$ cat src/rtl/easy6502_io_pkg.sv
// easy6502 I/O responder shared definitions.
// Addresses, LFSR taps and RX FSM encoding.
package easy6502_io_pkg;

  localparam logic [15:0] IO_RNG_ADDR = 16'h00FE;
  localparam logic [15:0] IO_KEY_ADDR = 16'h00FF;
  localparam logic [15:0] LFSR_TAPS   = 16'hB400;

  localparam logic [2:0] RX_WAIT_IDLE = 3'd0;
  localparam logic [2:0] RX_IDLE      = 3'd1;
  localparam logic [2:0] RX_START     = 3'd2;
  localparam logic [2:0] RX_DATA      = 3'd3;
  localparam logic [2:0] RX_STOP      = 3'd4;

  function automatic logic [15:0] lfsr_next(
    input logic [15:0] s
  );
    return (s >> 1) ^ (s[0] ? LFSR_TAPS : 16'h0000);
  endfunction

endpackage

$ cat src/rtl/easy6502_io_uart_rx.sv
// 8N1 serial receiver with input synchroniser.
// Emits one-cycle byte_valid / frame_err pulses.
module uart_rx
  import easy6502_io_pkg::*;
#(
  parameter int BAUD_DIV = 217
) (
  input  logic       clk,
  input  logic       reset,
  input  logic       rx,
  output logic [7:0] byte_data,
  output logic       byte_valid,
  output logic       frame_err
);

  localparam int CW = $clog2(BAUD_DIV + 1);
  localparam logic [CW-1:0] HALF = CW'(BAUD_DIV / 2);
  localparam logic [CW-1:0] LAST = CW'(BAUD_DIV - 1);
  localparam logic [CW-1:0] SETTLE = CW'(2);

  logic          s1;
  logic          s2;
  logic [2:0]    state;
  logic [CW-1:0] cnt;
  logic [2:0]    bit_idx;
  logic [7:0]    shift;

  assign byte_data = shift;

  // Two-flop synchroniser for the asynchronous line.
  always_ff @(posedge clk or posedge reset) begin
    if (reset) begin
      s1 <= 1'b1;
      s2 <= 1'b1;
    end else begin
      s1 <= rx;
      s2 <= s1;
    end
  end

  // Frame FSM; sync flops reset high, so WAIT_IDLE
  // lets real line values flush through first.
  always_ff @(posedge clk or posedge reset) begin
    if (reset) begin
      state      <= RX_WAIT_IDLE;
      cnt        <= '0;
      bit_idx    <= '0;
      shift      <= '0;
      byte_valid <= 1'b0;
      frame_err  <= 1'b0;
    end else begin
      byte_valid <= 1'b0;
      frame_err  <= 1'b0;
      case (state)
        RX_WAIT_IDLE: begin
          if (cnt < SETTLE) begin
            cnt <= cnt + 1'b1;
          end else if (s2) begin
            cnt   <= '0;
            state <= RX_IDLE;
          end
        end
        RX_IDLE: begin
          if (!s2) begin
            cnt   <= '0;
            state <= RX_START;
          end
        end
        RX_START: begin
          if (cnt == HALF) begin
            if (s2) begin
              state <= RX_IDLE;
            end else begin
              cnt     <= '0;
              bit_idx <= '0;
              state   <= RX_DATA;
            end
          end else begin
            cnt <= cnt + 1'b1;
          end
        end
        RX_DATA: begin
          if (cnt == LAST) begin
            cnt            <= '0;
            shift[bit_idx] <= s2;
            if (bit_idx == 3'd7) begin
              state <= RX_STOP;
            end else begin
              bit_idx <= bit_idx + 1'b1;
            end
          end else begin
            cnt <= cnt + 1'b1;
          end
        end
        RX_STOP: begin
          if (cnt == LAST) begin
            cnt <= '0;
            if (s2) begin
              byte_valid <= 1'b1;
            end else begin
              frame_err <= 1'b1;
            end
            state <= RX_IDLE;
          end else begin
            cnt <= cnt + 1'b1;
          end
        end
        default: begin
          state <= RX_WAIT_IDLE;
          cnt   <= '0;
        end
      endcase
    end
  end

endmodule

$ cat src/rtl/easy6502_io.sv
// easy6502 memory-mapped I/O: $FE random, $FF key.
// Read data is registered to match RAM latency.
module easy6502_io
  import easy6502_io_pkg::*;
#(
  parameter int          CLK_HZ    = 25000000,
  parameter int          BAUD      = 115200,
  parameter logic [15:0] LFSR_SEED = 16'hACE1
) (
  input  logic        clk,
  input  logic        reset,
  input  logic [15:0] cpu_addr,
  input  logic        cpu_we,
  input  logic [7:0]  cpu_wdata,
  input  logic        cpu_ready,
  input  logic        uart_rx,
  output logic        io_hit,
  output logic [7:0]  io_rdata,
  output logic        key_strobe,
  output logic        frame_err
);

  localparam int BAUD_DIV = CLK_HZ / BAUD;

  logic [15:0] lfsr;
  logic [7:0]  key;
  logic [7:0]  rx_byte;
  logic        rx_valid;
  logic        is_rng;
  logic        is_key;

  assign is_rng = (cpu_addr == IO_RNG_ADDR);
  assign is_key = (cpu_addr == IO_KEY_ADDR);

  uart_rx #(
    .BAUD_DIV(BAUD_DIV)
  ) u_rx (
    .clk       (clk),
    .reset     (reset),
    .rx        (uart_rx),
    .byte_data (rx_byte),
    .byte_valid(rx_valid),
    .frame_err (frame_err)
  );

  // Free-running Galois LFSR.
  always_ff @(posedge clk or posedge reset) begin
    if (reset) begin
      lfsr <= LFSR_SEED;
    end else begin
      lfsr <= lfsr_next(lfsr);
    end
  end

  // Key register; a received byte beats a CPU write.
  always_ff @(posedge clk or posedge reset) begin
    if (reset) begin
      key        <= '0;
      key_strobe <= 1'b0;
    end else begin
      key_strobe <= rx_valid;
      if (rx_valid) begin
        key <= rx_byte;
      end else if (cpu_ready && cpu_we && is_key) begin
        key <= cpu_wdata;
      end
    end
  end

  // Registered bus read response; holds while RDY low.
  always_ff @(posedge clk or posedge reset) begin
    if (reset) begin
      io_hit   <= 1'b0;
      io_rdata <= '0;
    end else if (cpu_ready) begin
      if (cpu_we) begin
        io_hit <= 1'b0;
      end else begin
        io_hit <= is_rng | is_key;
        unique case (1'b1)
          is_rng:  io_rdata <= lfsr[7:0];
          is_key:  io_rdata <= key;
          default: io_rdata <= '0;
        endcase
      end
    end
  end

endmodule
$ cat config.mk
export PLATFORM = ihp-sg13g2
export DESIGN_NAME = easy6502_io
export DESIGN_NICKNAME = d
export VERILOG_FILES = /design/src/rtl/easy6502_io_pkg.sv /design/src/rtl/easy6502_io_uart_rx.sv /design/src/rtl/easy6502_io.sv
export SDC_FILE = /design/constraint.sdc
export NUM_CORES = 1
export LEC_CHECK = 0
export ABC_AREA = 1
export CAP_MARGIN = 20
export CELL_PAD_IN_SITES_DETAIL_PLACEMENT = 0
export CELL_PAD_IN_SITES_GLOBAL_PLACEMENT = 1
export CORE_MARGIN = 35
export CORE_UTILIZATION = 49
export CTS_CLUSTER_DIAMETER = 120
export DETAILED_ROUTE_END_ITERATION = 16
export DONT_BUFFER_PORTS = 1
export PLACE_DENSITY = 0.85
export SLEW_MARGIN = 15
export SYNTH_ARGS = -nofsm -noshare
export SYNTH_HDL_FRONTEND = slang
export SYNTH_SLANG_ARGS = --single-unit
$ cat constraint.sdc
create_clock -name clk -period 1.8 [get_ports clk]
set_clock_uncertainty 0.15 [all_clocks]
set_input_delay 0.27 -clock clk [delete_from_list [all_inputs] [get_ports clk]]
set_output_delay 0.27 -clock clk [all_outputs]
set_load 0.02 [all_outputs]
==> out/results.txt, run 1 <==
Status: complete, but fails checks
Failing checks: fanout limit
Max-slew violations: 0
Leading cell type in the layout, fill and taps excluded: nand2_1
Vias per cell: 5.772
Yosys cell types: 23
Min Tclk post-route: 1.382 ns
First-pass GRT wire length: 14110 microns
Final #Nets: 421
Final setup viols: 0
Die Footprint: 30520 sq um
Vias: 2274
Post-Synthesis Cells: 355
Cell Area, Synth: 5371 sq um
Hold_buf cts: 4
Largest net degree at the start of global routing: 17
H-tree Lvls: 4
Placed instance count: 369
Worst-skew pair later-pin latency: 0.33 ns
Share of cells above drive strength 1: 8.376%
Slew @ Worst Pin: 0.2494 ns
Synthesis-to-finish area growth: 10.64%
Die span in x: 174.7 microns
Arrival time worst endpoint: 1.44 ns
Worst setup path startpoint: u_rx.s2
Initial antenna violation count: 0
CTS root buf: buf_4
Endpoint type of the worst setup path: flop
Sequential fraction of the synthesis area: 54.73%
Synth Net Count: 384
Postcts setup bufs: 0
CTS Sinks: 60
Max rail drop VDD: 0.008028 V
Diode count: 0
R2r endpoint: u_rx.state[0]
Clock tree buffer depth: 2
Finished Cell Area: 5942 sq um
GP Congestion: 0.4723
R2R depth: 8
Setup crit start kind: flop
RR Startpoint: u_rx.s2
Leak: 300.2 nW
Critical path peak fanout: 8
DR DRC count: 0
Area leader, netlist: dfrbpq_1
CTS tree: done
GR Overflow Total: 0
Max-fanout violation count: 1
Ports: 40
WL final: 8861 microns
PwrDens: 576.3 nW/um^2
1st-iter DRT viols: 128
Final Non-Filler Cells: 394
Vias in the first global route: 2306
Final core utilization: 57.78%
Warnings, synthesis: 1
Hold Slack: 0.01038 ns
Critical path type: reg2reg
Antenna Violating Nets Remaining: 0
Yosys top cell area share: 54.73%
Yosys reg bits: 60
Initial Util: 52.22%
Die Y: 174.7 microns
Synth area leaders: dfrbpq_1, nand2_1, nor2_1, nand3_1, nand4_1
WL Metal2: 5072 microns
Well Taps: 0
Flop2flop setup slack: 0.42 ns
Metal3 routed WL: 3674 microns
CP required: 1.86 ns
Highest achievable clock rate: 0.7236 GHz
Most frequent cells in the layout: nand2_1, dfrbpq_1, nor2_1
Core box area: 10280 sq um
CP Capture Point: u_rx.state[0]
Worst hold path type: in2reg
Maxcap violations: 0
Post-DP Area: 5463 sq um
Post-CTS sizing: 0
IO Port Bufs: 0
Clock slew at reported path FFs: 0.03 ns
Period utilisation layout: 76.78%
TritonRoute pass-1 iters: 4
Avg Cell Area, Syn: 15.13 sq um
RSZ-0062 raised after global routing: no
Fin Setup TNS: 0 ns
WL Metal4: 114 microns
Cell Rows: 26
DP HPWL: 7065 microns
Gr usage total: 4.052%
Final Hold Viols: 0
CTS Buf Count: 17
Slew HR: 90.05%
Average wire per standard cell: 22.49 microns
-- how the worst min path moves through the flow --
stage	startpoint	endpoint	slack [ns]	cells after the start
after floorplan	lfsr[9]	lfsr[8]	0.03	0
after global routing	cpu_addr[0]	io_rdata[0]	0.007	4
final	cpu_addr[0]	io_rdata[2]	0.01	4
after detailed placement	u_rx.s1	u_rx.s2	0.03	0
after global placement	u_rx.s1	u_rx.s2	0.03	0
after CTS	cpu_addr[0]	io_rdata[0]	0.001	4
-- synth_stat cells --
cell      count
buf_4         1
nor2_2        9
nand2_1      72
inv_1        36
nor2_1       42
o21ai_1      18
nor2b_1      11
inv_4         1
nor3_1        8
xor2_1        2
nand2_2       2
buf_2         2
inv_2         1
a21oi_1      12
xnor2_1       3
nand2b_1     21
a21oi_2       1
buf_1         5
nor2b_2       1
nand4_1      20
dfrbpq_1     60
nand3b_1      1
nand3_1      26
-- kinds of logic after synthesis --
kind of cell | Yosys count | share of synthesized area, %
and+or+nand+nor | 213 | 33.31
DFF | 60 | 54.73
buffers and inverters | 46 | 5.270
AOI/OAI and AO/OA | 31 | 5.338
xor gates and xnor gates | 5 | 1.351
-- through the flow --
step	setup WS, ns	total power, W
5_1_grt	0.2556	0.003573
2_1_floorplan	0.1195	0.002292
6_report	0.4180	0.003424
3_3_place_gp	0.4564	0.002389
3_5_place_dp	0.3851	0.002403
4_1_cts	0.4266	0.003453
-- area by class of cell --
cell class	count	area, sq um
fill	566	4342
clock inverter	4	21.77
timing repair buffer	26	226.8
inverter	38	214.1
sequential	60	2939
clock buffer	17	391.9
multi-input combinational	249	2148
-- critical path: stages, from the launching register on --
cell and delay [ns]:
dfrbpq_1 0.23, buf_1 0.19, inv_1 0.11, nand3_1 0.08, nand2_1 0.06, nor2_1 0.16, nand3_1 0.18, nand2_1 0.06
nand2_1 0.05
-- power breakdown --
part / switching, W / internal, W / total (W)
combinational: 0.000278 / 0.000149 / 0.000428
clock: 0.000356 / 0.000674 / 0.00103
sequential: 0.0000753 / 0.00189 / 0.00197
-- per-layer routing --
metal | GRT usage [%] | share of wire (%) | vias to the layer above
Metal1 | - | - | 1275
Metal3 | 6.276 | 41 | 30
Metal2 | 10.29 | 57 | 969
Metal4 | 0.05661 | 1.3 | 0
Metal5 | 0 | 0 | -
-- sequential cells by signal (all words and copies together) (netlist names) --
name	count
io_rdata	8
key	8
u_rx.cnt	8
key_strobe	1
u_rx.s2	1
io_hit	1
u_rx.state	3
u_rx.bit_idx	3
u_rx.byte_valid	1
u_rx.frame_err	1
u_rx.byte_data	8
u_rx.s1	1
lfsr	16
Note: power is estimated with default switching activity, not from simulation.
==> run 2: changes to the inputs <==
--- a/config.mk
+++ b/config.mk
@@ -5,16 +5,16 @@
 export SDC_FILE = /design/constraint.sdc
 export NUM_CORES = 1
 export LEC_CHECK = 0
-export ABC_AREA = 1
+export ABC_AREA = 0
 export CAP_MARGIN = 20
 export CELL_PAD_IN_SITES_DETAIL_PLACEMENT = 0
 export CELL_PAD_IN_SITES_GLOBAL_PLACEMENT = 1
 export CORE_MARGIN = 35
-export CORE_UTILIZATION = 49
+export CORE_UTILIZATION = 50
 export CTS_CLUSTER_DIAMETER = 120
 export DETAILED_ROUTE_END_ITERATION = 16
 export DONT_BUFFER_PORTS = 1
-export PLACE_DENSITY = 0.85
+export PLACE_DENSITY = 0.84
 export SLEW_MARGIN = 15
 export SYNTH_ARGS = -nofsm -noshare
 export SYNTH_HDL_FRONTEND = slang
==> constraint.sdc (replaced) <==
create_clock -name clk -period 1.4 [get_ports clk]
set_clock_uncertainty 0.15 [all_clocks]
set_input_delay 0.21 -clock clk [delete_from_list [all_inputs] [get_ports clk]]
set_output_delay 0.21 -clock clk [all_outputs]
set_load 0.02 [all_outputs]
==> out/results.txt, run 2 <==
Largest net degree at the start of global routing: 17
Flop2flop setup slack: 0.05 ns
Share of cells above drive strength 1: 9.326%
CTS Buf Count: 17
Final Non-Filler Cells: 386
Antenna Violating Nets Remaining: 0
Clk pwr share: 29.9%
Max-slew violations: 0
Failing checks: fanout limit
Comb pwr share: 14.9%
Largest register FFs: 16
TritonRoute pass-1 iters: 4
PwrDens: 716.4 nW/um^2
DR DRC count: 0
1st-iter DRT viols: 122
Vias in the first global route: 2590
Die Footprint: 30700 sq um
Leading cell type in the layout, fill and taps excluded: dfrbpq_1
Cell Rows: 27
Arrival time worst endpoint: 1.40 ns
Net Sw Power: 0.0009474 W
Final #Nets: 413
CTS tree: done
Highest achievable clock rate: 0.7427 GHz
Clock tree buffer depth: 2
Well Taps: 0
Worst-skew pair later-pin latency: 0.32 ns
Top cells by count, synth: dfrbpq_1, inv_1, nand2b_1, o21ai_1, a22oi_1
WL final: 10290 microns
Die span in x: 175.2 microns
Most flop-heavy register: lfsr
Fin Setup TNS: 0 ns
Max rail drop VDD: 0.006113 V
Warnings, synthesis: 1
GP Congestion: 0.5465
Cell Area, Synth: 5534 sq um
Switching Fraction: 21.03%
Placed instance count: 359
Int Pwr: 0.003558 W
Synth area leaders: dfrbpq_1, nand2b_1, a22oi_1, mux2_1, o21ai_1
Synth Net Count: 353
CTS root buf: buf_4
Max-fanout violation count: 1
GR Overflow Total: 0
CTS Sinks: 60
Leak: 312.9 nW
Gr usage total: 4.652%
IO Port Bufs: 0
Slew HR: 88.68%
Critical path type: reg2reg
Vias per cell: 6.326
Final Hold Viols: 0
Final setup viols: 0
Clock slew at reported path FFs: 0.03 ns
Setup crit start kind: flop
Worst hold path type: in2reg
Ports: 40
Most frequent cells in the layout: dfrbpq_1, buf_1, inv_1
Post-Synthesis Cells: 324
Core box area: 10730 sq um
Vias: 2442
RSZ-0062 raised after global routing: yes
First-pass GRT wire length: 16580 microns
Synth Flop Type: dfrbpq_1
CP required: 1.45 ns
Cell with the most instances after synthesis: dfrbpq_1
H-tree Lvls: 4
Avg Cell Area, Syn: 17.08 sq um
Average wire per standard cell: 26.66 microns
Period utilisation layout: 96.17%
Initial antenna violation count: 0
Synthesis-to-finish area growth: 13.64%
Slew @ Worst Pin: 0.2837 ns
Diode count: 0
Die Y: 175.2 microns
Critical path peak fanout: 8
Endpoint type of the worst setup path: flop
Seq pwr share: 55.2%
Maxcap violations: 0
Yosys reg bits: 60
Yosys top cell area share: 53.12%
Sequential fraction of the synthesis area: 53.12%
Status: complete, but fails checks
Area leader, netlist: dfrbpq_1
Initial Util: 51.58%
Yosys cell types: 29
DP HPWL: 8040 microns
Min Tclk post-route: 1.346 ns
run 2: cell types whose count changed after synthesis, moves of 5 or more:
cell	before	now
mux2_2	0	6
a22oi_1	0	19
nand4_1	20	7
nand2_1	72	18
inv_1	36	31
nor2_1	42	16
mux2_1	0	11
buf_1	5	11
nor2_2	9	0
and2_1	0	11
nor3_1	8	17
nand3_1	26	11
or2_1	0	7
run 2: per-stage QoR:
step           util (%)  setup WS, ns  cell area [sq um]  power (W)  hold slack (ns)
2_1_floorplan         -      -0.07335               5536   0.002937          0.03358
3_5_place_dp      53.86       0.03023               5779   0.003146          0.03762
5_1_grt           58.62      -0.04155               6289   0.004689          0.02000
3_3_place_gp      53.86       0.03489               5779   0.003136          0.03534
4_1_cts           58.33       0.06673               6258   0.004503          0.01501
6_report          58.62       0.05363               6289   0.004505          0.02457
run 2: power by group through the flow:
stage / registers [W] / clock network [W] / logic, W
6_report: 0.00249 / 0.00135 / 0.000671
5_1_grt: 0.00250 / 0.00144 / 0.000747
4_1_cts: 0.00249 / 0.00137 / 0.000648
3_5_place_dp: 0.00251 / 0 / 0.000640
3_3_place_gp: 0.00250 / 0 / 0.000633
2_1_floorplan: 0.00251 / 0 / 0.000431
run 2: timing repair:
action | CTS | global route
setup buffers | 0 | 2
hold buffers | 4 | 0
endpoints found under the setup margin | 0 | 7
gates resized for setup | 0 | 2
endpoints found under the hold margin | 4 | 0
run 2: final timing paths:
| path | endpoint | from | depth (start not counted) |
|---|---|---|---|
| setup / recovery | u_rx.cnt[2] | u_rx.cnt[3] | 7 |
| hold / removal | key[1] | cpu_wdata[1] | 4 |
| setup reg to reg | u_rx.cnt[2] | u_rx.cnt[3] | 7 |
| hold reg to reg | u_rx.s2 | u_rx.s1 | 0 |
| max in group asynchronous | u_rx.byte_data[5] | reset | 4 |
| min in group asynchronous | u_rx.s1 | reset | 2 |
run 2: area by class of cell:
type / instances / area [sq um]
Inverter: 31 / 170.6
Fill cell: 573 / 4440
Clock inverter: 4 / 21.77
Clock buffer: 17 / 391.9
Sequential cell: 60 / 2939
Multi-Input combinational cell: 219 / 2295
Timing Repair Buffer: 55 / 469.9
run 2: layer usage:
metal / vias up / GRT usage [%] / wire length, microns
Metal5: - / 0 / 0
Metal4: 0 / 0 / 128
Metal3: 32 / 8.106 / 5042
Metal2: 1122 / 10.74 / 5120
Metal1: 1288 / - / -
run 2: cell families after synthesis:
| kind of cell | after synthesis | synth area share (%) |
|---|---|---|
| AOI/OAI and AO/OA | 58 | 10.58 |
| xor gates and xnor gates | 7 | 1.836 |
| buffers and inverters | 45 | 5.607 |
| DFF | 60 | 53.12 |
| muxes | 17 | 5.771 |
| and+or+nand+nor | 137 | 23.08 |
run 2: critical path, cell delays in order (launching register included):
cell and delay, ns:
dfrbpq_1 0.19, buf_2 0.13, nand3_1 0.17, buf_1 0.11, nor4_2 0.14, a21o_1 0.18, a21oi_1 0.08, nand2b_1 0.09
==> run 3: changes to the inputs <==
--- a/config.mk
+++ b/config.mk
@@ -7,14 +7,12 @@
 export LEC_CHECK = 0
 export ABC_AREA = 0
 export CAP_MARGIN = 20
-export CELL_PAD_IN_SITES_DETAIL_PLACEMENT = 0
-export CELL_PAD_IN_SITES_GLOBAL_PLACEMENT = 1
 export CORE_MARGIN = 35
 export CORE_UTILIZATION = 50
 export CTS_CLUSTER_DIAMETER = 120
 export DETAILED_ROUTE_END_ITERATION = 16
 export DONT_BUFFER_PORTS = 1
-export PLACE_DENSITY = 0.84
+export PLACE_DENSITY = 0.71
 export SLEW_MARGIN = 15
 export SYNTH_ARGS = -nofsm -noshare
 export SYNTH_HDL_FRONTEND = slang
==> constraint.sdc (replaced) <==
create_clock -name clk -period 1.4 [get_ports clk]
set_clock_uncertainty 0.15 [all_clocks]
set_input_delay 0 -clock clk [delete_from_list [all_inputs] [get_ports clk]]
set_output_delay 0 -clock clk [all_outputs]
set_load 0.02 [all_outputs]
==> out/results.txt, run 3 (synthesized netlist as in run 2, its figures left out) <==
Most frequent cells in the layout: dfrbpq_1, buf_1, inv_1
Diode count: 0
RR Startpoint: u_rx.cnt[3]
Min Tclk post-route: 1.404 ns
Core box area: 10730 sq um
Final setup margin: -0.004033 ns
Average wire per standard cell: 27.09 microns
CTS Buf Count: 17
Hold Slack: -0.08425 ns
Slew @ Worst Pin: 0.2551 ns
Die span in x: 175.2 microns
Cell Rows: 27
Clock slew at reported path FFs: 0.03 ns
Final Hold Viols: 14
Die Footprint: 30700 sq um
1st-iter DRT viols: 120
GR Overflow Total: 0
Maxcap violations: 0
GP Congestion: 0.5539
Largest net degree at the start of global routing: 17
Antenna Violating Nets Remaining: 0
Period utilisation layout: 100.3%
Failing checks: hold timing, fanout limit, setup timing
Vias per cell: 6.346
Setup crit start kind: input port
Share of cells above drive strength 1: 8.772%
Max-slew violations: 0
Die Y: 175.2 microns
Slew HR: 89.82%
Worst hold path type: in2reg
CTS tree: done
Leak: 304.7 nW
DP HPWL: 8013 microns
Hold_buf cts: 26
Hold wc startpoint: cpu_addr[3]
Vias: 2532
Gr usage total: 4.890%
First-pass GRT wire length: 17060 microns
DR DRC count: 0
Filler Cell Count: 544
Most flop-heavy register: lfsr
CTS Sinks: 60
Pwr Total: 0.004531 W
Status: complete, but fails checks
Max-fanout violation count: 1
Largest register FFs: 16
Initial Util: 51.58%
Worst-skew pair later-pin latency: 0.33 ns
TritonRoute pass-1 iters: 4
Placed instance count: 352
IO Port Bufs: 0
Critical path peak fanout: 8
PwrDens: 688.0 nW/um^2
CTS root buf: buf_4
Well Taps: 0
Initial antenna violation count: 0
Synthesis-to-finish area growth: 19.02%
Endpoint type of the worst setup path: flop
Arrival time worst endpoint: 1.46 ns
WL final: 10810 microns
Ports: 40
CP required: 1.46 ns
Max rail drop VDD: 0.006900 V
Leading cell type in the layout, fill and taps excluded: dfrbpq_1
Highest achievable clock rate: 0.7122 GHz
Vias in the first global route: 2643
Clock tree buffer depth: 2
Post-DP Area: 5719 sq um
Final Non-Filler Cells: 399
Final #Nets: 426
H-tree Lvls: 4
Worst setup path startpoint: cpu_addr[5]
Final setup viols: 1
Critical path type: in2reg
Finished Cell Area: 6586 sq um
## run 3: layout make-up
class                           count  area (sq um)  share of cell area (%)
Sequential cell                    60          2939                   44.63
Multi-Input combinational cell    219          2304                   34.99
Timing Repair Buffer               68         758.4                   11.52
Clock buffer                       17         391.9                   5.950
Inverter                           31         170.6                   2.590
Clock inverter                      4         21.77                  0.3306
## run 3: worst paths after layout
kind	depth (start not counted)	to	slack, ns
setup reg to reg	6	u_rx.byte_data[5]	0.06
max in group asynchronous	4	lfsr[1]	0.50
hold reg to reg	0	u_rx.s2	0.05
min in group asynchronous	2	u_rx.s1	0.07
hold / removal	4	io_rdata[2]	-0.08
setup / recovery	7	key[3]	-0.004
## run 3: layer usage
layer,share of wire (%),track usage (%),vias up,wire length [microns]
Metal1,-,-,1314,-
Metal3,47,8.432,48,5114
Metal2,51,11.41,1168,5519
Metal5,0.13,0,-,14
Metal4,1.5,0,2,160
## run 3: timing repair
action | 4_1_cts | 5_1_grt
gates resized for setup | 0 | 7
setup buffers | 0 | 2
endpoints found under the setup margin | 0 | 15
endpoints found under the hold margin | 45 | 14
## run 3: power breakdown
group          internal (W)  switching (W)
Combinational      0.000313       0.000399
Clock              0.000867       0.000474
Sequential          0.00241      0.0000661
## run 3: stage by stage
stage / util (%) / setup slack (ns) / setup TNS [ns] / hold WS (ns)
2_1_floorplan: - / 0.05317 / 0 / -0.09916
3_3_place_gp: 53.31 / 0.07607 / 0 / -0.09464
3_5_place_dp: 53.31 / 0.02271 / 0 / -0.08852
4_1_cts: 61.12 / 0.01098 / 0 / -0.009540
5_1_grt: 61.39 / -0.008618 / -0.01011 / -0.05763
6_report: 61.39 / -0.004033 / -0.004033 / -0.08425
## run 3: critical path, cell delays in order
cell           delay, ns
dlygate4sd3_1       0.35
nand3_1             0.14
nor4_2              0.18
buf_8               0.14
dlygate4sd3_1       0.40
mux2_2              0.18
nand2b_1            0.08
